--- config.mk ---
export PLATFORM = asap7
export DESIGN_NAME = io_spi_master
export DESIGN_NICKNAME = d
export VERILOG_FILES = /design/src/rtl/rcpu_io_pkg.sv /design/src/rtl/spi_bit_engine.sv /design/src/rtl/io_spi_master.sv
export SDC_FILE = /design/constraint.sdc
export NUM_CORES = 1
export LEC_CHECK = 0
export ABC_AREA = 1
export BUFFER_PORTS_ARGS = -buffer_cell BUFx4_ASAP7_75t_R
export CORE_ASPECT_RATIO = 0.75
export CORE_MARGIN = 2
export CORE_UTILIZATION = 45
export CORNER = BC
export DETAILED_ROUTE_END_ITERATION = 10
export PLACE_DENSITY = 0.7
export SYNTH_ARGS = -nofsm -noshare
export SYNTH_HDL_FRONTEND = slang
export SYNTH_SLANG_ARGS = --single-unit
--- constraint.sdc ---
# times in ps, capacitances in fF
create_clock -name clk -period 160 [get_ports clk]
set_input_delay 8 -clock clk [delete_from_list [all_inputs] [get_ports clk]]
set_output_delay 8 -clock clk [all_outputs]
set_load 5 [all_outputs]
--- src/rtl/rcpu_io_pkg.sv ---
// Shared RCPU IO constants: one-hot select bits, SPI command/status field positions
// and the SPI bit engine state type.
package rcpu_io_pkg;

  localparam int IO_PMOD    = 0;
  localparam int IO_UART    = 12;
  localparam int IO_MISC_IN = 13;
  localparam int IO_SPI     = 14;

  // Field positions use the bus numbering, where bit 15 is the LSB.
  localparam int SPI_CMD_CS   = 6;
  localparam int SPI_CS_VAL   = 7;
  localparam int SPI_BUSY_BIT = 7;

  typedef enum logic [1:0] {
    SPI_IDLE,
    SPI_LOW,
    SPI_HIGH
  } spi_state_e;

endpackage

--- src/rtl/spi_bit_engine.sv ---
// SPI mode 0 byte engine, MSB first: SCK phase sequencing, phase divider,
// bit counter and the tx/rx shift registers.
//
// state    | meaning
// SPI_IDLE | sck=0, not busy, waiting for start_i
// SPI_LOW  | sck=0 for CLKDIV cycles, mosi holds the current bit
// SPI_HIGH | sck=1 for CLKDIV cycles, miso already captured on entry
module spi_bit_engine
  import rcpu_io_pkg::*;
#(
  parameter int CLKDIV = 2
) (
  input  logic       clk,
  input  logic       resetq,
  input  logic       start_i,
  input  logic [7:0] byte_i,
  input  logic       miso_i,
  output logic       busy_o,
  output logic [7:0] byte_o,
  output logic       sck_o,
  output logic       mosi_o
);

  localparam logic [7:0] DIV_RELOAD = 8'(CLKDIV - 1);

  spi_state_e state_q, state_d;
  logic [7:0] div_q, div_d;
  logic [2:0] cnt_q, cnt_d;
  logic [7:0] tx_q, tx_d;
  logic [7:0] rx_q, rx_d;
  logic [7:0] rx_byte_q, rx_byte_d;
  logic       sck_q, sck_d;
  logic       mosi_q, mosi_d;

  always_ff @(posedge clk or negedge resetq) begin
    if (!resetq) begin
      state_q   <= SPI_IDLE;
      div_q     <= '0;
      cnt_q     <= '0;
      tx_q      <= '0;
      rx_q      <= '0;
      rx_byte_q <= '0;
      sck_q     <= 1'b0;
      mosi_q    <= 1'b0;
    end else begin
      state_q   <= state_d;
      div_q     <= div_d;
      cnt_q     <= cnt_d;
      tx_q      <= tx_d;
      rx_q      <= rx_d;
      rx_byte_q <= rx_byte_d;
      sck_q     <= sck_d;
      mosi_q    <= mosi_d;
    end
  end

  always_comb begin
    state_d   = state_q;
    div_d     = div_q;
    cnt_d     = cnt_q;
    tx_d      = tx_q;
    rx_d      = rx_q;
    rx_byte_d = rx_byte_q;
    sck_d     = sck_q;
    mosi_d    = mosi_q;
    case (state_q)
      SPI_IDLE: begin
        sck_d = 1'b0;
        if (start_i) begin
          tx_d    = byte_i;
          mosi_d  = byte_i[7];
          cnt_d   = '0;
          div_d   = DIV_RELOAD;
          state_d = SPI_LOW;
        end
      end
      SPI_LOW: begin
        if (div_q == 8'd0) begin
          sck_d   = 1'b1;
          rx_d    = {rx_q[6:0], miso_i};
          div_d   = DIV_RELOAD;
          state_d = SPI_HIGH;
        end else begin
          div_d = div_q - 8'd1;
        end
      end
      SPI_HIGH: begin
        if (div_q == 8'd0) begin
          sck_d = 1'b0;
          if (cnt_q == 3'd7) begin
            // rx_q already holds the eighth bit, captured when this phase began.
            rx_byte_d = rx_q;
            state_d   = SPI_IDLE;
          end else begin
            cnt_d   = cnt_q + 3'd1;
            tx_d    = {tx_q[6:0], 1'b0};
            mosi_d  = tx_q[6];
            div_d   = DIV_RELOAD;
            state_d = SPI_LOW;
          end
        end else begin
          div_d = div_q - 8'd1;
        end
      end
      default: state_d = SPI_IDLE;
    endcase
  end

  assign busy_o = (state_q != SPI_IDLE);
  assign byte_o = rx_byte_q;
  assign sck_o  = sck_q;
  assign mosi_o = mosi_q;

endmodule

--- src/rtl/io_spi_master.sv ---
// Memory-mapped SPI master on the RCPU IO bus: one-hot decode, software chip select,
// registered status/rx read word (zero when unselected so it can be OR-ed into the read mux).
module io_spi_master
  import rcpu_io_pkg::*;
#(
  parameter int SEL_BIT = IO_SPI,
  parameter int CLKDIV  = 2
) (
  input  logic        clk,
  input  logic        resetq,
  input  logic        io_read_enable,
  input  logic        io_write_enable,
  input  logic [0:15] io_address,
  input  logic [0:15] io_write_data,
  output logic [0:15] io_read_data,
  output logic        sck,
  output logic        mosi,
  input  logic        miso,
  output logic        cs_n
);

  logic        sel;
  logic        wr_accept;
  logic        start;
  logic        busy;
  logic [7:0]  rx_byte;
  logic [0:15] status_word;
  logic        cs_n_q, cs_n_d;
  logic [0:15] rd_q, rd_d;
  logic        unused_bus;

  assign sel       = io_address[SEL_BIT];
  // Every write, CS commands included, is dropped while a byte is in flight.
  assign wr_accept = io_write_enable & sel & ~busy;
  assign start     = wr_accept & ~io_write_data[SPI_CMD_CS];

  always_comb begin
    status_word               = '0;
    status_word[SPI_BUSY_BIT] = busy;
    status_word[8:15]         = rx_byte;
  end

  always_comb begin
    cs_n_d = cs_n_q;
    rd_d   = rd_q;
    if (wr_accept && io_write_data[SPI_CMD_CS]) begin
      cs_n_d = ~io_write_data[SPI_CS_VAL];
    end
    if (io_read_enable) begin
      rd_d = sel ? status_word : '0;
    end
  end

  always_ff @(posedge clk or negedge resetq) begin
    if (!resetq) begin
      cs_n_q <= 1'b1;
      rd_q   <= '0;
    end else begin
      cs_n_q <= cs_n_d;
      rd_q   <= rd_d;
    end
  end

  spi_bit_engine #(
    .CLKDIV(CLKDIV)
  ) u_engine (
    .clk    (clk),
    .resetq (resetq),
    .start_i(start),
    .byte_i (io_write_data[8:15]),
    .miso_i (miso),
    .busy_o (busy),
    .byte_o (rx_byte),
    .sck_o  (sck),
    .mosi_o (mosi)
  );

  assign io_read_data = rd_q;
  assign cs_n         = cs_n_q;
  assign unused_bus   = ^{io_address, io_write_data[0:5]};

endmodule

--- asap7_excerpts/config.mk ---
# Some lines of asap7/config.mk
# A value set with ?= is a default, which the design's own settings replace.
export DONT_USE_CELLS          = *x1p*_ASAP7* *xp*_ASAP7*
export DONT_USE_CELLS          += SDF* ICG*
export IO_PLACER_H             ?= M4
export IO_PLACER_V             ?= M5
export MIN_ROUTING_LAYER       ?= M2
export MIN_CLK_ROUTING_LAYER   ?= M4
export MAX_ROUTING_LAYER       ?= M7
--- asap7_excerpts/tech.lef ---
# Some lines of asap7/lef/asap7_tech_1x_201209.lef
LAYER M1
  TYPE ROUTING ;
  DIRECTION VERTICAL ;
  PITCH 0.036 ;
  WIDTH 0.018 ;
END M1
LAYER M2
  TYPE ROUTING ;
  DIRECTION HORIZONTAL ;
  WIDTH 0.018 ;
  PITCH 0.045 0.036 ;
END M2
LAYER M3
  TYPE ROUTING ;
  DIRECTION VERTICAL ;
  PITCH 0.036 ;
  WIDTH 0.018 ;
END M3
LAYER M4
  TYPE ROUTING ;
  DIRECTION HORIZONTAL ;
  PITCH 0.048 ;
  WIDTH 0.024 ;
END M4
LAYER M5
  TYPE ROUTING ;
  DIRECTION VERTICAL ;
  PITCH 0.048 ;
  WIDTH 0.024 ;
END M5
LAYER M6
  TYPE ROUTING ;
  DIRECTION HORIZONTAL ;
  PITCH 0.064 ;
  WIDTH 0.032 ;
END M6
LAYER M7
  TYPE ROUTING ;
  DIRECTION VERTICAL ;
  PITCH 0.064 ;
  WIDTH 0.032 ;
  TYPE ROUTING ;
  DIRECTION VERTICAL ;
END M7
# Some lines of asap7/lef/asap7sc7p5t_28_R_1x_220121a.lef
SITE asap7sc7p5t
  CLASS CORE ;
  SIZE 0.054 BY 0.270 ;
END asap7sc7p5t
--- asap7_excerpts/setRC.tcl ---
# Some lines of asap7/setRC.tcl
# kohm/um and fF/um, for estimates until the routed wires are extracted.
set_layer_rc -layer M2 -resistance 4.62311E-02 -capacitance 1.84542E-01
set_layer_rc -layer M3 -resistance 3.63251E-02 -capacitance 1.53955E-01
set_layer_rc -layer M4 -resistance 2.03083E-02 -capacitance 1.89434E-01
set_layer_rc -layer M5 -resistance 1.93005E-02 -capacitance 1.71593E-01
set_layer_rc -layer M6 -resistance 1.18619E-02 -capacitance 1.76146E-01
set_layer_rc -layer M7 -resistance 1.25311E-02 -capacitance 1.47030E-01
set_wire_rc -signal -resistance 3.23151E-02 -capacitance 1.73323E-01
set_wire_rc -clock -resistance 5.13971E-02 -capacitance 1.44549E-01
--- asap7_excerpts/cells.lib ---
/* Parts of the Liberty data used for synthesis and timing (excerpt, values as in the source).
   Cells: for some kinds of gate, the type with the most total area after synthesis of the first
   run. It also covers part of the worst setup path after synthesis of the first run. Delay tables
   are given for some arcs of that path. The other tables are samples, cut to their first index
   points. All files have the units and conditions of the first. Everything else is left out. */
/* asap7/lib/NLDM/asap7sc7p5t_AO_RVT_FF_nldm_211120.lib.gz */
library (asap7sc7p5t_AO_RVT_FF_nldm_211120) {
  delay_model : table_lookup;
  capacitive_load_unit (1,ff);
  leakage_power_unit : "1pW";
  time_unit : "1ps";
  voltage_unit : "1V";
  input_threshold_pct_fall : 50;
  input_threshold_pct_rise : 50;
  nom_temperature : 0;
  nom_voltage : 0.77;
  output_threshold_pct_fall : 50;
  output_threshold_pct_rise : 50;
  slew_lower_threshold_pct_fall : 10;
  slew_lower_threshold_pct_rise : 10;
  slew_upper_threshold_pct_fall : 90;
  slew_upper_threshold_pct_rise : 90;
  operating_conditions (PVT_0P77V_0C) {
    process : 1;
    temperature : 0;
    voltage : 0.77;
  }
  cell (AOI21x1_ASAP7_75t_R) {
    area : 0.11664;
    leakage_power () {
      value : 80.7926;
    }
    pin (Y) {
      direction : output;
      function : "(!A1 * !B) + (!A2 * !B)";
    }
    pin (A1) {
      direction : input;
      capacitance : 1.23979;
    }
    pin (A2) {
      direction : input;
      capacitance : 1.08977;
    }
    pin (B) {
      direction : input;
      capacitance : 1.24162;
    }
  }
}
/* asap7/lib/NLDM/asap7sc7p5t_INVBUF_RVT_FF_nldm_220122.lib.gz */
library (asap7sc7p5t_INVBUF_RVT_FF_nldm_211120) {
  lu_table_template (delay_template_7x7_x1) {
    variable_1 : input_net_transition;
    variable_2 : total_output_net_capacitance;
  }
  cell (BUFx12f_ASAP7_75t_R) {
    area : 0.26244;
    pin (Y) {
      direction : output;
      function : "A";
      timing () {
        related_pin : "A";
        timing_sense : positive_unate;
        timing_type : combinational;
        cell_fall (delay_template_7x7_x1) {
          index_1 ("5, 10, 20, 40, 80, 160, 320");
          index_2 ("5.76, 11.52, 23.04, 46.08, 92.16, 184.32, 368.64");
          values ( \
            "12.252, 13.9989, 16.9135, 22.1278, 31.9075, 51.2091, 89.6831", \
            "13.8548, 15.603, 18.5397, 23.7199, 33.5404, 52.8436, 91.3182", \
            "16.8647, 18.6264, 21.5805, 26.7748, 36.5894, 55.8234, 94.3049", \
            "21.2243, 23.0763, 26.1282, 31.413, 41.3017, 60.529, 99.0054", \
            "27.3667, 29.3252, 32.5475, 37.9913, 47.9343, 67.343, 105.668", \
            "35.987, 38.1467, 41.6004, 47.2449, 57.2506, 76.5994, 115.15", \
            "48.4865, 50.9096, 54.6943, 60.816, 71.0482, 90.4158, 128.824" \
          );
        }
      }
    }
    pin (A) {
      direction : input;
      capacitance : 2.60175;
    }
  }
}
/* asap7/lib/NLDM/asap7sc7p5t_OA_RVT_FF_nldm_211120.lib.gz */
library (asap7sc7p5t_OA_RVT_FF_nldm_211120) {
  lu_table_template (delay_template_7x7_x1) {
    variable_1 : input_net_transition;
    variable_2 : total_output_net_capacitance;
  }
  power_lut_template (power_template_7x7_x1) {
    variable_1 : input_transition_time;
    variable_2 : total_output_net_capacitance;
  }
  cell (OAI21x1_ASAP7_75t_R) {
    area : 0.11664;
    leakage_power () {
      value : 91.5746;
    }
    pin (Y) {
      direction : output;
      function : "(!A1 * !A2) + (!B)";
      timing () {
        related_pin : "A2";
        timing_sense : negative_unate;
        timing_type : combinational;
        cell_rise (delay_template_7x7_x1) {
          index_1 ("5, 10, 20, 40, 80, 160, 320");
          index_2 ("0.72, 1.44, 2.88, 5.76, 11.52, 23.04, 46.08");
          values ( \
            "7.62249, 9.5004, 13.1941, 20.5259, 35.1274, 64.3086, 122.646", \
            "8.79694, 10.7015, 14.4116, 21.754, 36.3768, 65.5727, 123.861", \
            "10.6223, 12.7978, 16.8088, 24.1873, 38.8103, 68.0325, 126.366", \
            "13.2696, 15.9262, 20.5735, 28.794, 43.4584, 72.717, 131.206", \
            "17.2274, 20.5181, 26.2519, 36.0986, 52.9224, 82.4706, 140.835", \
            "23.354, 27.4966, 34.5892, 46.7621, 66.4664, 100.974, 160.968", \
            "32.9131, 38.2257, 47.4283, 62.7154, 87.3468, 128.026, 197.173" \
          );
        }
      }
      internal_power () {
        related_pin : "B";
        when : "(!A1 * A2)";
        rise_power (power_template_7x7_x1) {
          index_1 ("5, 10");
          index_2 ("0.72, 1.44, 2.88");
          values ( \
            "0.448331, 0.457, 0.469057", \
            "0.437945, 0.443176, 0.454229" \
          );
        }
      }
    }
    pin (A1) {
      direction : input;
      capacitance : 1.23921;
    }
    pin (A2) {
      direction : input;
      capacitance : 1.07892;
    }
    pin (B) {
      direction : input;
      capacitance : 1.37889;
    }
  }
}
/* asap7/lib/NLDM/asap7sc7p5t_SIMPLE_RVT_FF_nldm_211120.lib.gz */
library (asap7sc7p5t_SIMPLE_RVT_FF_nldm_250407) {
  lu_table_template (delay_template_7x7) {
    variable_1 : input_net_transition;
    variable_2 : total_output_net_capacitance;
  }
  cell (NAND2x1_ASAP7_75t_R) {
    area : 0.08748;
    cell_leakage_power : 73.0228;
    leakage_power () {
      value : 73.0228;
    }
    pin (Y) {
      direction : output;
      function : "(!A) + (!B)";
    }
    pin (A) {
      direction : input;
      capacitance : 1.07898;
    }
    pin (B) {
      direction : input;
      capacitance : 1.08055;
    }
  }
  cell (NOR2x1_ASAP7_75t_R) {
    area : 0.08748;
    cell_leakage_power : 45.8729;
    leakage_power () {
      value : 45.8729;
    }
    pin (Y) {
      direction : output;
      function : "(!A * !B)";
    }
    pin (A) {
      direction : input;
      capacitance : 1.08944;
    }
    pin (B) {
      direction : input;
      capacitance : 1.10419;
    }
  }
  cell (NOR2x2_ASAP7_75t_R) {
    area : 0.1458;
    pin (Y) {
      direction : output;
      function : "(!A * !B)";
      timing () {
        related_pin : "B";
        timing_sense : negative_unate;
        timing_type : combinational;
        cell_fall (delay_template_7x7) {
          index_1 ("5, 10, 20, 40, 80, 160, 320");
          index_2 ("1.44, 2.88, 5.76, 11.52, 23.04, 46.08, 92.16");
          values ( \
            "5.86813, 7.70801, 11.1926, 17.9782, 31.4243, 58.2218, 111.784", \
            "7.20706, 9.18673, 12.7118, 19.545, 33.0224, 59.8424, 113.377", \
            "8.93499, 11.553, 15.7468, 22.679, 36.2024, 63.0602, 116.682", \
            "11.2469, 14.6501, 20.1329, 28.7236, 42.6161, 69.531, 123.135", \
            "14.3224, 18.793, 26.023, 37.358, 54.6758, 82.4575, 136.105", \
            "18.4472, 24.3319, 33.7411, 48.7668, 71.5415, 106.529, 162.142", \
            "23.7494, 31.6237, 44.0818, 63.6772, 93.9787, 140.067, 210.148" \
          );
        }
      }
    }
    pin (A) {
      direction : input;
      capacitance : 2.10831;
    }
    pin (B) {
      direction : input;
      capacitance : 2.22658;
    }
  }
}
/* asap7/lib/NLDM/asap7sc7p5t_SEQ_RVT_FF_nldm_220123.lib */
library (asap7sc7p5t_SEQ_RVT_FF_nldm_220123) {
  power_lut_template (passive_power_template_7x1) {
    variable_1 : input_transition_time;
  }
  cell (DFFASRHQNx1_ASAP7_75t_R) {
    area : 0.37908;
    leakage_power () {
      value : 190.671;
    }
    pin (QN) {
      direction : output;
      function : "IQN";
    }
    pin (CLK) {
      direction : input;
      capacitance : 0.503152;
      internal_power () {
        when : "(!D * !RESETN * !SETN * !QN)";
        rise_power (passive_power_template_7x1) {
          index_1 ("5, 10");
          values ( \
            "0.3345, 0.32966" \
          );
        }
      }
    }
    pin (D) {
      direction : input;
      capacitance : 0.623429;
    }
    pin (RESETN) {
      direction : input;
      capacitance : 0.802909;
    }
    pin (SETN) {
      direction : input;
      capacitance : 1.16446;
    }
    ff (IQN,IQNN) {
      clear : "!SETN";
      clocked_on : "CLK";
      next_state : "!D";
      preset : "!RESETN";
    }
  }
}
======== Word-level counts from Yosys, hierarchy flattened ========
Cells that the tools add are included.
operators by class
  reductions and logical operators ........ 12
  mux-type cells .......................... 26
  bitwise logic cells ..................... 6
  add/subtract/negate cells ............... 2
  equal/unequal tests ..................... 8
operators with widths
  operator             number
  $mux 8               4
  $pmux 8 s3           1
  $mux 7               3
  $pmux 7 s2           1
  $reduce_and 3->1     4
  $mux 3               3
  $mux 9               1
  $logic_not 8->1      1
  $sub 8x1->8 const B  1
  $mux 1               6
  $mux 2               3
  $pmux 2 s3           1
  $pmux 3 s2           1
  $ne 2x1->1 const B   2
  $ne 2x2->1 const B   2
  $reduce_and 4->1     1
  $reduce_bool 2->1    2
  $add 3x1->3 const B  1
  $and 1x1->1          3
  $eq 3x3->1 const B   1
  $ne 3x3->1 const B   1
  $not 1->1            3
  $pmux 1 s3           1
  $reduce_bool 3->1    1
  other kinds (6)      6
storage, ports and cells
  bits in registers ....................... 55
  output and inout port bits .............. 19
  input port bits ......................... 37
  logic and storage cells ................. 64

======== Logic depth before layout (Yosys ltp) ========
Gate-level depths: netlist of the first run.
  depth after elaboration ................. 6
  mapped depth ............................ 8
  mapped depth without buffers ............ 7

======== Cells and area by module ========
From an unflattened synthesis of the first run, not the netlist that was laid out.
second synthesis, totals
  cells, all modules ...................... 275
  area total of the unflattened synthesis .. 38.943 µm²
modules (own cells, without submodules)
  module          area each (µm²)  cells each  seq. area each (µm²)  times used
  spi_bit_engine  31.566           225         14.405                1
  io_spi_master   7.377            50          3.791                 1

======== Worst setup path before layout of the first run ========
Ideal clock, no wire load.
  path kind ............................... flip-flop to flip-flop
  from .................................... reg u_engine.div_q[0]
  to ...................................... reg u_engine.rx_q[2]
  setup time .............................. 15.4 ps
  setup slack ............................. -28.8 ps
  stages on the path, launching flop included .. 7
  buffers on the path ..................... 1
  data arrival time ....................... 173.4 ps
  data required time ...................... 144.6 ps
  clock period less this slack ............ 188.8 ps
  cell sequence ........................... DFFASRHQNx1 NAND2x2 NOR2x2 NAND2x2 NOR2x2 BUFx12f OAI21x1
on the way
  cells in the longest elaborated chain, start to end .. 2
ends and longest elaborated chain
  element                     line                  source
  start, declared             spi_bit_engine.sv:27  logic [7:0] div_q, div_d;
  start signal, assigned      spi_bit_engine.sv:47  div_q <= div_d;
  $logic_not 8->1             spi_bit_engine.sv:78  if (div_q == 8'd0) begin
  $reduce_and 2->1 (no line)  n/a
  end signal, assigned        spi_bit_engine.sv:50  rx_q <= rx_d;
  end, declared               spi_bit_engine.sv:30  logic [7:0] rx_q, rx_d;
Every way passes these cells.
A chain may end at the register's enable or synchronous reset.

======== Worst setup path after layout of the first run ========
  from .................................... reg u_engine.state_q[1]
  to ...................................... reg u_engine.cnt_q[2]
on the way
  cells in the longest elaborated chain, start to end .. 6
  elaborated cells between the ends (all ways) .. 12
  classes of those cells .................. eq/ne: 4; mux: 1; bitwise: 3; reduce/logical: 4
ends and longest elaborated chain
  element                     line                   source
  start, declared             spi_bit_engine.sv:26   spi_state_e state_q, state_d;
  start signal, assigned      spi_bit_engine.sv:46   state_q <= state_d;
  $reduce_bool 2->1           spi_bit_engine.sv:109  assign busy_o = (state_q != SPI_IDLE);
  $not 1->1                   io_spi_master.sv:34    assign wr_accept = io_write_enable & sel & ~busy;
  $and 1x1->1                 io_spi_master.sv:34
  $and 1x1->1                 io_spi_master.sv:35    assign start = wr_accept & ~io_write_data[SPI_CMD_CS];
  $ne 2x2->1 (no line)        n/a
  $reduce_and 4->1 (no line)  n/a
  end signal, assigned        spi_bit_engine.sv:48   cnt_q <= cnt_d;
  end, declared               spi_bit_engine.sv:28   logic [2:0] cnt_q, cnt_d;
Several ways; a longest one is shown, not always the timed one.

======== The excerpt's cells in the synthesized netlist of the first run ========
instances and area
  cell type         number  area (µm²)
  DFFASRHQNx1       48      18.196
  OAI21x1           36      4.199
  NAND2x1           37      3.237
  NOR2x1            31      2.712
  AOI21x1           22      2.566
  NOR2x2            5       0.729
  BUFx12f           1       0.262
  other types (18)  106     8.763
  all cells         286     40.664

======== Worst setup path after synthesis of the first run, arc by arc ========
Ideal clock, no wire load.
launch
  path kind ............................... flip-flop to flip-flop
  launch clock arrival .................... 0.0 ps
arcs
  cell type    timing arc  edge in and out  input transition (ps)  load capacitance (fF)  arc delay (ps)  output arrival (ps)
  DFFASRHQNx1  CLK -> QN   rise -> fall     0.0                    5.45                   53.8            53.8
  NAND2x2      A -> Y      fall -> rise     39.0                   3.71                   20.8            74.6
  NOR2x2       A -> Y      rise -> fall     23.4                   10.00                  22.9            97.5
  NAND2x2      A -> Y      fall -> rise     31.4                   6.26                   23.0            120.5
  NOR2x2       B -> Y      rise -> fall     28.4                   9.81                   22.9            143.4
  BUFx12f      A -> Y      fall -> fall     30.1                   13.10                  21.3            164.7
  OAI21x1      A2 -> Y     fall -> rise     10.8                   0.62                   8.7             173.4
at the end point
  data arrival time ....................... 173.4 ps
  data required time ...................... 144.6 ps
  setup slack ............................. -28.8 ps

==> out/qor.csv, run 1 <==
stage,metric,value,unit
yosys,synthArstFlopShare,1.00,
layout,drive_above_1_share,0.328,
timing,timing.hold.ws,1.16,ps
placement,dp.final_hpwl,547,um
power,p_leak,28.4,nW
setup_path,crit_path_start_kind,flip-flop,
yosys,syn_inst,286,
layout,design_area,54.1,sq um
drt,drt_iter0_drc,34,
grt,grt_max_degree,48,
setup_path,crit_fanout,8,
drt,vias,2734,
layout,multi_input_area,19.6,sq um
clocking,clock_latency,45,ps
yosys,seq_area_frac_synth,0.447,
grt,m3_usage,0.0931,
yosys,synth_ff_type,DFFASRHQNx1,
layout,layout.cells.non_filler,482,
placement,port_buffers,27,
power,fin_total_pwr,2.30,mW
drt,drt-vias-per-instance,5.67,
timing,hold_violations,0,
timing,setup_violations,36,
floorplan,fp.dieH,12.2,um
placement,placed_cells,448,
min_path,min_path_type,in2async,
clocking,clockBufferDepth,2,
drt,drc,0,
placement,post-place-ws,-13.3,ps
power,vdd_drop_max,19300,uV
run_status,violations,negative setup slack,
yosys,synth_seq_cells,48,
timing,tightest_slew,190,ps
setup_path,slowest_stage,DFFASRHQNx1,
timing,fin_skew,3.97,ps
clocking,cts_tree,done,
grt,track_usage,0.0518,
floorplan,num_rows,29,
yosys,ys_warn_count,1,
timing,fmax,5780,MHz
yosys,syn_avg_cell_area,0.142,sq um
clocking,clk_pin_slew,20,ps
yosys,synth.distinct_cells,25,
drt,routed_wl,732,um
timing,slew_headroom,0.407,
clocking,root_buffer,BUFx4,
yosys,synth_top_area_cell,DFFASRHQNx1,
timing,rsz0062_at_grt,yes,
setup_path,cp_cell_sequence,BUFx3 > INVx3 > NAND2x2 > AOI21x1 > BUFx6f > NOR3x1 > NOR2x1,
layout,final_core_util,0.633,
grt,first_global_vias,2572,
power,p_per_area,42400,nW/um^2
setup_path,critical_path.top_delay_family,buffers and inverters,
timing,tns,-215,ps
floorplan,coreArea,85.4,sq um
timing,final.setup.worst_slack,-13.2,ps
setup_path,worstPathArrival,204,ps
yosys,syn-cell-area,40.7,sq um
yosys,synthTopCellsByCount,"INVx1 (49), DFFASRHQNx1 (48), NAND2x1 (37)",
grt,overflow,0,
placement,globalplace.congestion,0.528,
placement,postPlaceCellArea,50.4,sq um
floorplan,io_pins,56,
grt,grt_pass1_wl,1240,um
yosys,yosysMostFrequentCell,INVx1,
layout,seqCellArea,18.2,sq um
setup_path,required,191,ps
clocking,cts_made_buffers,5,
setup_path,crit_buf_inv,3,
layout,layout.nets,461,
setup_path,critical_path_class,reg2reg,
yosys,yosys-top-cells-area,"DFFASRHQNx1 (45%), OAI21x1 (10%), NAND2x1 (8.0%)",
timing,drv_slew,0,
floorplan,start_util,0.476,
drt,firstDrtPassIters,2,
job,drv_cap,0,
timing,period_needed,173,ps
yosys,netlist.area_leader.share,0.447,
clocking,cts-htree-levels,2,
drt,drtAntennaViolNets,0,
timing,period_share,1.08,
setup_path,worstSetupEndpointType,flip-flop,
floorplan,die_area,183,sq um
layout,area_growth,33.0,%
grt,busiest_layer,M2,
grt,gr-usage-m4,0.0170,
layout,n_fill_cell,459,
grt,gr-usage-m2,0.126,
run_status,status,finished with violations,
clocking,cts.sinks,48,
setup_path,max_stage_delay,45,ps
layout,diodes,0,
floorplan,dieWidth,15.0,um
drt,wl_per_cell,1.52,um
## report_power, final
group	switching, mW	internal, mW
registers	0.112	0.588
logic	0.791	0.574
clock network	0.148	0.0823
## registers in the layout, indices dropped and copies added (netlist names)
name,flops
u_engine.rx_q,8
cs_n,1
u_engine.mosi_o,1
u_engine.div_q,8
u_engine.sck_o,1
io_read_data,9
u_engine.cnt_q,3
u_engine.state_q,2
u_engine.tx_q,7
u_engine.byte_o,8
## cell families (layout without fill, tap and decap cells)
family / after synthesis / after routing / synth area share
and+or+nand+nor: 97 / 97 / 0.246
AOI/OAI and AO/OA: 69 / 69 / 0.200
buffers and inverters: 68 / 153 / 0.0961
DFF: 48 / 48 / 0.447
other: 2 / 55 / 0.00215
xor gates and xnor gates: 2 / 2 / 0.00789
## final timing paths
check	depth (start not counted)	endpoint	from	slack [ps]
max	7	u_engine.cnt_q[2]$_DFFE_PN0P_	u_engine.state_q[1]$_DFFE_PN0P_	-13
min	5	cs_n$_DFFE_PN1P_	resetq	1
max reg2reg	7	u_engine.cnt_q[2]$_DFFE_PN0P_	u_engine.state_q[1]$_DFFE_PN0P_	-13
min reg2reg	1	u_engine.rx_q[4]$_DFFE_PN0P_	u_engine.rx_q[4]$_DFFE_PN0P_	38
max in group asynchronous	5	u_engine.tx_q[4]$_DFFE_PN0P_	resetq	77
min in group clk	4	cs_n$_DFFE_PN1P_	io_write_data[7]	3
## worst min-delay path: cells and delay by family
kind                   cells  cell delay (ps)
buffers and inverters      5               62
## routing by layer
layer  wire length, um  part of all wire  vias up
M5                  34             0.046        0
M1                   -                 -     1098
M2                 314              0.43     1484
M6                   0                 0        0
M7                   0                 0        -
M3                 320              0.44      126
M4                  63             0.086       26
## final cells by class
type / instances / area share
clock buffers: 5 / 0.00944
clock inverters: 2 / 0.00270
inverters: 52 / 0.0437
multi-input cells: 168 / 0.363
flip-flops and latches: 48 / 0.336
well taps: 58 / 0.0313
tie cells: 55 / 0.0445
repair buffers: 93 / 0.168
repair inverters: 1 / 0.00108
## layout by cell type, fill, tap and decap left out, types with 10 or more instances in the layout
master	n
AOI21x1	22
OAI21x1	36
NOR2x1	25
BUFx4	32
NOR3x1	10
TIEHIx1	48
DFFASRHQNx1	48
NAND2x2	14
NOR2x2	11
NAND2x1	28
BUFx3	32
BUFx6f	14
INVx1	48
BUFx2	19
## what timing repair did
item | 4_1_cts | 5_1_grt
pin swaps | 20 | 5
hold buffers | 19 | 0
setup buffers | 4 | 1
gates resized for setup | 21 | 2
gates cloned | 3 | 0
setup endpoints to repair | 37 | 38
endpoints found under the hold margin | 59 | 0
Note: power is estimated with default switching activity, not from simulation.
==> run 2, diff against run 1 <==
--- a/config.mk
+++ b/config.mk
@@ -6,11 +6,13 @@
 export NUM_CORES = 1
 export LEC_CHECK = 0
 export ABC_AREA = 1
-export BUFFER_PORTS_ARGS = -buffer_cell BUFx4_ASAP7_75t_R
+export BUFFER_PORTS_ARGS = -buffer_cell BUFx2_ASAP7_75t_R
 export CORE_ASPECT_RATIO = 0.75
 export CORE_MARGIN = 2
 export CORE_UTILIZATION = 45
 export CORNER = BC
+export CTS_CLUSTER_DIAMETER = 30
+export CTS_CLUSTER_SIZE = 20
 export DETAILED_ROUTE_END_ITERATION = 10
 export PLACE_DENSITY = 0.7
 export SYNTH_ARGS = -nofsm -noshare
==> out/qor.csv, run 2 (synthesis gave the netlist of run 1 again) <==
stage,metric,value,unit,change
drt,drt_iter0_drc,75,,was 34
floorplan,coreArea,85.4,sq um,unchanged
drt,drt-vias-per-instance,5.73,,was 5.67
layout,layout.nets,469,,was 461
drt,drtAntennaViolNets,0,,unchanged
placement,globalplace.congestion,0.531,,was 0.528
drt,drc,0,,unchanged
layout,final_core_util,0.634,,was 0.633
layout,largest_reg_flops,9,,unchanged
clocking,cts-htree-levels,2,,unchanged
timing,period_share,1.09,,was 1.08
layout,area_growth,33.2,%,was 33.0%
min_path,min_path_type,in2async,,unchanged
placement,dp.final_hpwl,564,um,was 547 um
layout,layout_common_cells,"BUFx2 (50), INVx1 (49), DFFASRHQNx1 (48), TIEHIx1 (48), BUFx3 (37)",,"was INVx1 (48), DFFASRHQNx1 (48), TIEHIx1 (48)"
setup_path,worstSetupEndpointType,flip-flop,,unchanged
setup_path,crit_buf_inv,2,,was 3
setup_path,crit_path_start_kind,flip-flop,,unchanged
timing,timing.hold.ws,2.99,ps,was 1.16 ps
floorplan,io_pins,56,,unchanged
grt,overflow,0,,unchanged
floorplan,die_area,183,sq um,unchanged
timing,hold_violations,0,,unchanged
setup_path,worstPathArrival,205,ps,was 204 ps
grt,track_usage,0.0532,,was 0.0518
clocking,cts_made_buffers,5,,unchanged
drt,vias,2810,,was 2734
power,p_leak,28.3,nW,was 28.4 nW
clocking,clock_latency,44,ps,was 45 ps
power,fin_total_pwr,2.32,mW,was 2.30 mW
power,vdd_drop_max,21900,uV,was 19300 uV
timing,slew_headroom,0.733,,was 0.407
setup_path,required,191,ps,about the same
power,p_per_area,42900,nW/um^2,was 42400 nW/um^2
placement,port_buffers,27,,unchanged
clocking,cts.sinks,48,,unchanged
run_status,violations,negative setup slack,,unchanged
run_status,status,finished with violations,,unchanged
timing,fmax,5730,MHz,was 5780 MHz
setup_path,slowest_stage,DFFASRHQNx1,,unchanged
layout,drive_above_1_share,0.343,,was 0.328
timing,tightest_slew,85.5,ps,was 190 ps
layout,layout_commonest_cell,BUFx2,,
floorplan,num_rows,29,,unchanged
setup_path,critical_path_class,reg2reg,,unchanged
grt,grt_max_degree,25,,was 48
floorplan,fp.dieH,12.2,um,unchanged
drt,wl_per_cell,1.60,um,was 1.52 um
layout,diodes,0,,unchanged
timing,final.setup.worst_slack,-14.4,ps,was -13.2 ps
clocking,clockBufferDepth,2,,unchanged
timing,rsz0062_at_grt,yes,,unchanged
setup_path,max_stage_delay,55,ps,was 45 ps
timing,setup_violations,37,,was 36
grt,first_global_vias,2722,,was 2572
drt,firstDrtPassIters,3,,was 2
timing,period_needed,174,ps,was 173 ps
floorplan,dieWidth,15.0,um,unchanged
setup_path,cp_cell_sequence,BUFx3 > NOR2x2 > OAI21x1 > NAND2x1 > BUFx6f > AOI21x1 > NOR2x1,,was BUFx3 > INVx3 > NAND2x2 > AOI21x1 > BUFx6f > NOR3x1 > NOR2x1
grt,grt_pass1_wl,1300,um,was 1240 um
timing,fin_skew,3.04,ps,was 3.97 ps
drt,routed_wl,783,um,was 732 um
setup_path,crit_fanout,6,,was 8
floorplan,start_util,0.476,,unchanged
clocking,cts_tree,done,,unchanged
job,drv_cap,0,,unchanged
setup_path,critical_path.top_delay_family,flip-flops,,was buffers and inverters
clocking,root_buffer,BUFx4,,unchanged
timing,drv_slew,0,,unchanged
clocking,clk_pin_slew,20,ps,about the same
[run 2: cell count changes in the layout (fill, tap and decap cells not counted)]
cell / previous run / this run
BUFx6f: 14 / 13
NAND2x1: 28 / 27
NAND2x2: 14 / 15
BUFx2: 19 / 50
BUFx12: 0 / 1
BUFx4: 32 / 5
INVx3: 4 / 1
INVx4: 0 / 2
INVx2: 3 / 2
INVx1: 48 / 49
NOR2x1: 25 / 24
NOR2x2: 11 / 12
BUFx3: 32 / 37
[run 2: path summary, 6_finish.rpt]
kind	slack, ps	cells past startpoint	to	from
max reg2reg	-14	7	u_engine.tx_q[1]$_DFFE_PN0P_	u_engine.state_q[1]$_DFFE_PN0P_
max	-14	7	u_engine.tx_q[1]$_DFFE_PN0P_	u_engine.state_q[1]$_DFFE_PN0P_
min in group clk	3	4	cs_n$_DFFE_PN1P_	io_write_data[6]
min	3	5	cs_n$_DFFE_PN1P_	resetq
min reg2reg	38	1	u_engine.byte_o[1]$_DFFE_PN0P_	u_engine.byte_o[1]$_DFFE_PN0P_
max in group asynchronous	112	5	u_engine.rx_q[5]$_DFFE_PN0P_	resetq
[run 2: layout make-up]
class	count	area, sq um
Inverter	52	2.33
Multi-Input combinational cell	168	19.7
Timing Repair Buffer	101	8.89
Tie cell	55	2.41
Fill cell	455	31.2
Tap cell	58	1.69
Clock inverter	1	0.0875
Clock buffer	6	0.744
Sequential cell	48	18.2
Timing Repair inverter	1	0.0875
[run 2: where the power goes]
group	switching [mW]	internal, mW
combinational	0.795	0.559
sequential	0.113	0.588
clock	0.149	0.122
total	1.06	1.27
[run 2: metrics by stage]
stage          TNS (ps)  setup slack [ps]  instances  instance area, sq um
3_3_place_gp       -167             -10.7        451                  49.9
4_1_cts            -294             -11.0        486                  53.6
3_5_place_dp       -224             -13.5        451                  49.9
2_1_floorplan      -765             -25.4        339                  43.8
5_1_grt            -617             -21.6        490                  54.2
6_report           -405             -14.4        490                  54.2
[run 2: timing repair]
| item | in CTS | in global routing |
|---|---|---|
| setup buffers | 3 | 3 |
| gates resized for setup | 18 | 7 |
| setup endpoints to repair | 37 | 38 |
| hold endpoints to repair | 45 | 1 |
| cloned | 3 | 1 |
| hold buffers | 22 | 1 |
| pin swaps | 29 | 14 |
[run 2: routing by layer]
layer,GRT usage,up-vias,wire (um)
M1,-,1114,-
M2,0.125,1522,308
M3,0.101,148,362
M4,0.0180,26,78
M5,0.0148,0,33
M6,0,0,0
M7,0,-,0
[run 2: worst register-to-register path, delay by kind of cell (launching register included)]
kind | cells | stage delay, ps
AOI/OAI and AO/OA | 2 | 29
buffers and inverters | 2 | 39
DFF | 1 | 55
and+or+nand+nor | 3 | 40
==> run 3, diff against run 2 <==
--- a/config.mk
+++ b/config.mk
@@ -5,7 +5,6 @@
 export SDC_FILE = /design/constraint.sdc
 export NUM_CORES = 1
 export LEC_CHECK = 0
-export ABC_AREA = 1
 export BUFFER_PORTS_ARGS = -buffer_cell BUFx2_ASAP7_75t_R
 export CORE_ASPECT_RATIO = 0.75
 export CORE_MARGIN = 2
@@ -14,7 +13,7 @@
 export CTS_CLUSTER_DIAMETER = 30
 export CTS_CLUSTER_SIZE = 20
 export DETAILED_ROUTE_END_ITERATION = 10
-export PLACE_DENSITY = 0.7
+export PLACE_DENSITY = 0.71
 export SYNTH_ARGS = -nofsm -noshare
 export SYNTH_HDL_FRONTEND = slang
 export SYNTH_SLANG_ARGS = --single-unit
==> out/qor.csv, run 3 <==
stage,metric,value,unit,change
run_status,status,finished with violations,,unchanged
run_status,violations,negative setup slack,,unchanged
timing,period_share,1.10,,was 1.09
yosys,synth_top_area_cell,DFFASRHQNx1,,unchanged
yosys,yosys-top-cells-area,"DFFASRHQNx1 (50%), AOI21x1 (6.0%), OA21x2 (5.3%)",,"was DFFASRHQNx1 (45%), OAI21x1 (10%), NAND2x1 (8.0%)"
placement,placed_cells,399,,was 451
drt,drt_iter0_drc,30,,was 75
yosys,synth.distinct_cells,38,,was 25
yosys,synth_ff_type,DFFASRHQNx1,,unchanged
drt,drc,0,,unchanged
power,fin_total_pwr,0.536,mW,was 2.32 mW
setup_path,critical_path.top_delay_family,compound AO/OA/AOI/OAI gates,,was flip-flops
floorplan,start_util,0.468,,was 0.476
setup_path,crit_path_start_kind,flip-flop,,unchanged
yosys,syn_avg_cell_area,0.148,sq um,was 0.142 sq um
clocking,clockBufferDepth,2,,unchanged
layout,largest_reg_flops,9,,unchanged
power,vdd_drop_max,5310,uV,was 21900 uV
timing,setup_violations,36,,was 37
power,p_switching,0.200,mW,was 1.06 mW
setup_path,r2r_cells,5,,was 7
floorplan,coreArea,78.4,sq um,was 85.4 sq um
drt,wl_m2,298,um,was 308 um
setup_path,critical_path_class,reg2reg,,unchanged
layout,diodes,0,,unchanged
power,clkPwrFrac,0.402,,was 0.116
setup_path,critPathCapture,u_engine.tx_q[0]$_DFFE_PN0P_,,was u_engine.tx_q[1]$_DFFE_PN0P_
timing,drv_slew,0,,unchanged
setup_path,critPathLaunch,u_engine.div_q[0]$_DFFE_PN0P_,,was u_engine.state_q[1]$_DFFE_PN0P_
layout,layout.cells.non_filler,442,,was 490
clocking,cts_tree,done,,unchanged
floorplan,num_rows,28,,was 29
min_path,min_path_type,in2reg,,was in2async
drt,wl_m4,54,um,was 78 um
yosys,netlist.area_leader.share,0.496,,was 0.447
power,swShare,0.373,,was 0.454
yosys,synthArstFlopShare,1.00,,unchanged
floorplan,dieWidth,14.4,um,was 15.0 um
floorplan,fp.dieH,11.8,um,was 12.2 um
setup_path,max_stage_delay,50,ps,was 55 ps
clocking,clk_pin_slew,34,ps,was 20 ps
clocking,clock_latency,42,ps,was 44 ps
timing,fin_skew,3.95,ps,was 3.04 ps
drt,top_layer_used,M5,,unchanged
setup_path,worstSetupEndpointType,flip-flop,,unchanged
layout,layout.nets,422,,was 469
drt,routed_wl,733,um,was 783 um
yosys,yosysMostFrequentCell,DFFASRHQNx1,,was INVx1
clocking,cts.sinks,48,,unchanged
yosys,synthTopCellsByCount,"DFFASRHQNx1 (48), INVx1 (31), AO21x1 (21)",,"was INVx1 (49), DFFASRHQNx1 (48), NAND2x1 (37)"
grt,overflow,0,,unchanged
timing,fmax,5690,MHz,was 5730 MHz
timing,tightest_slew,86.2,ps,was 85.5 ps
drt,wl_m3,362,um,unchanged
job,drv_cap,0,,unchanged
setup_path,r2r_slack,-16,ps,was -14 ps
placement,post-place-ws,-12.9,ps,was -13.5 ps
layout,layout_common_cells,"BUFx2 (58), DFFASRHQNx1 (48), TIEHIx1 (48)",,"was BUFx2 (50), INVx1 (49), DFFASRHQNx1 (48), TIEHIx1 (48), BUFx3 (37)"
floorplan,die_area,171,sq um,was 183 sq um
layout,area_growth,34.0,%,was 33.2%
clocking,root_buffer,BUFx2,,was BUFx4
grt,grt_max_degree,27,,was 25
placement,dp.final_hpwl,546,um,was 564 um
timing,tns,-389,ps,was -405 ps
power,power_frac_comb,0.120,,was 0.582
setup_path,timing.rr.start,u_engine.div_q[0]$_DFFE_PN0P_,,was u_engine.state_q[1]$_DFFE_PN0P_
layout,n_fill_cell,422,,was 455
grt,first_global_vias,2529,,was 2722
timing,slew_headroom,0.731,,was 0.733
placement,globalplace.congestion,0.566,,was 0.531
layout,drive_above_1_share,0.396,,was 0.343
drt,vias,2738,,was 2810
timing,timing.hold.ws,1.07,ps,was 2.99 ps
grt,track_usage,0.0519,,was 0.0532
yosys,synth_seq_cells,48,,unchanged
floorplan,io_pins,56,,unchanged
power,seqPwrFrac,0.478,,was 0.301
timing,final.setup.worst_slack,-15.8,ps,was -14.4 ps
yosys,seq_area_frac_synth,0.496,,was 0.447
drt,firstDrtPassIters,4,,was 3
setup_path,r2r_end,u_engine.tx_q[0]$_DFFE_PN0P_,,was u_engine.tx_q[1]$_DFFE_PN0P_
setup_path,crit_buf_inv,1,,was 2
timing,hold_violations,0,,unchanged
setup_path,worstPathArrival,217,ps,was 205 ps
drt,drtAntennaViolNets,0,,unchanged
power,p_per_area,10900,nW/um^2,was 42900 nW/um^2
placement,port_buffers,27,,unchanged
layout,layout_commonest_cell,BUFx2,,unchanged
setup_path,slowest_stage,DFFASRHQNx1,,unchanged
drt,drt-vias-per-instance,6.19,,was 5.73
yosys,ys_warn_count,1,,unchanged
power,p_int,0.336,mW,was 1.27 mW
grt,grt_pass1_wl,1190,um,was 1300 um
timing,period_needed,176,ps,was 174 ps
setup_path,cp_cell_sequence,AND5x2 > AOI211x1 > BUFx3 > AO21x1 > AO32x1,,was BUFx3 > NOR2x2 > OAI21x1 > NAND2x1 > BUFx6f > AOI21x1 > NOR2x1
setup_path,crit_fanout,9,,was 6
timing,rsz0062_at_grt,yes,,unchanged
clocking,cts_made_buffers,5,,unchanged
setup_path,path_depth,5,,was 7
drt,wl_per_cell,1.66,um,was 1.60 um
setup_path,required,201,ps,was 191 ps
yosys,syn_inst,248,,was 286
power,p_leak,28.5,nW,was 28.3 nW
clocking,cts-htree-levels,2,,unchanged
yosys,syn-cell-area,36.7,sq um,was 40.7 sq um
run 3: cell families (layout without fill, tap and decap cells):
logic type / count (synthesis) / in the layout / synth area share
xor+xnor: 3 / 3 / 0.0131
flops: 48 / 48 / 0.496
simple gates: 59 / 59 / 0.156
buf+inv: 51 / 136 / 0.0782
compound gates: 85 / 85 / 0.254
other cells: 2 / 55 / 0.00238
run 3: timing repair:
item,in CTS,in global routing
setup buffers,6,2
pin swaps,16,5
hold buffers,22,4
resized for setup,10,5
cloned,1,0
hold endpoints to repair,40,4
setup endpoints to repair,37,37
run 3: cell type report:
| class | count | area (sq um) | share of cell area |
|---|---|---|---|
| clock buffers | 5 | 0.365 | 0.00741 |
| clock inverters | 3 | 0.467 | 0.00948 |
| inverters | 32 | 1.47 | 0.0299 |
| multi-input cells | 147 | 16.3 | 0.332 |
| flip-flops and latches | 48 | 18.2 | 0.370 |
| well taps | 56 | 1.63 | 0.0332 |
| tie cells | 55 | 2.41 | 0.0489 |
| repair buffers | 96 | 8.33 | 0.169 |
run 3: how the worst min path moves through the flow:
stage / start / to / slack (ps) / cells past startpoint
after CTS: io_write_data[14] / u_engine.tx_q[1]$_DFFE_PN0P_ / 0.08 / 4
after floorplan: resetq / cs_n$_DFFE_PN1P_ / -18 / 0
after detailed placement: miso / u_engine.rx_q[0]$_DFFE_PN0P_ / 23 / 2
after global routing: io_write_data[10] / u_engine.tx_q[5]$_DFFE_PN0P_ / 0.1 / 4
final: io_write_data[10] / u_engine.tx_q[5]$_DFFE_PN0P_ / 1 / 4
after global placement: miso / u_engine.rx_q[0]$_DFFE_PN0P_ / 23 / 2
run 3: worst register-to-register path: cells and delay by family (launching register included):
kind,cells,stage delay (ps)
AOI/OAI and AO/OA,3,65
buffers and inverters,1,24
DFF,1,50
and+or+nand+nor,1,35
run 3: per-stage QoR:
stage | instance area (sq um) | util
after floorplan | 39.6 | -
after global placement | 45.1 | 0.575
after detailed placement | 45.1 | 0.575
after CTS | 48.6 | 0.620
after global routing | 49.2 | 0.628
final | 49.2 | 0.628
run 3: power by group through the flow:
stage                     Sequential [mW]  Clock (mW)  Combinational, mW
final                               0.256       0.215             0.0644
after global routing                0.257       0.232             0.0681
after CTS                           0.256       0.219             0.0614
after detailed placement            0.265           0             0.0495
after global placement              0.265           0             0.0495
after floorplan                     0.265           0             0.0320
run 3: layer usage:
metal | GRT usage | vias to the layer above
M1 | - | 1061
M6 | 0 | 0
M3 | 0.102 | 123
M7 | 0 | -
M2 | 0.121 | 1529
M4 | 0.0176 | 25
M5 | 0.0118 | 0
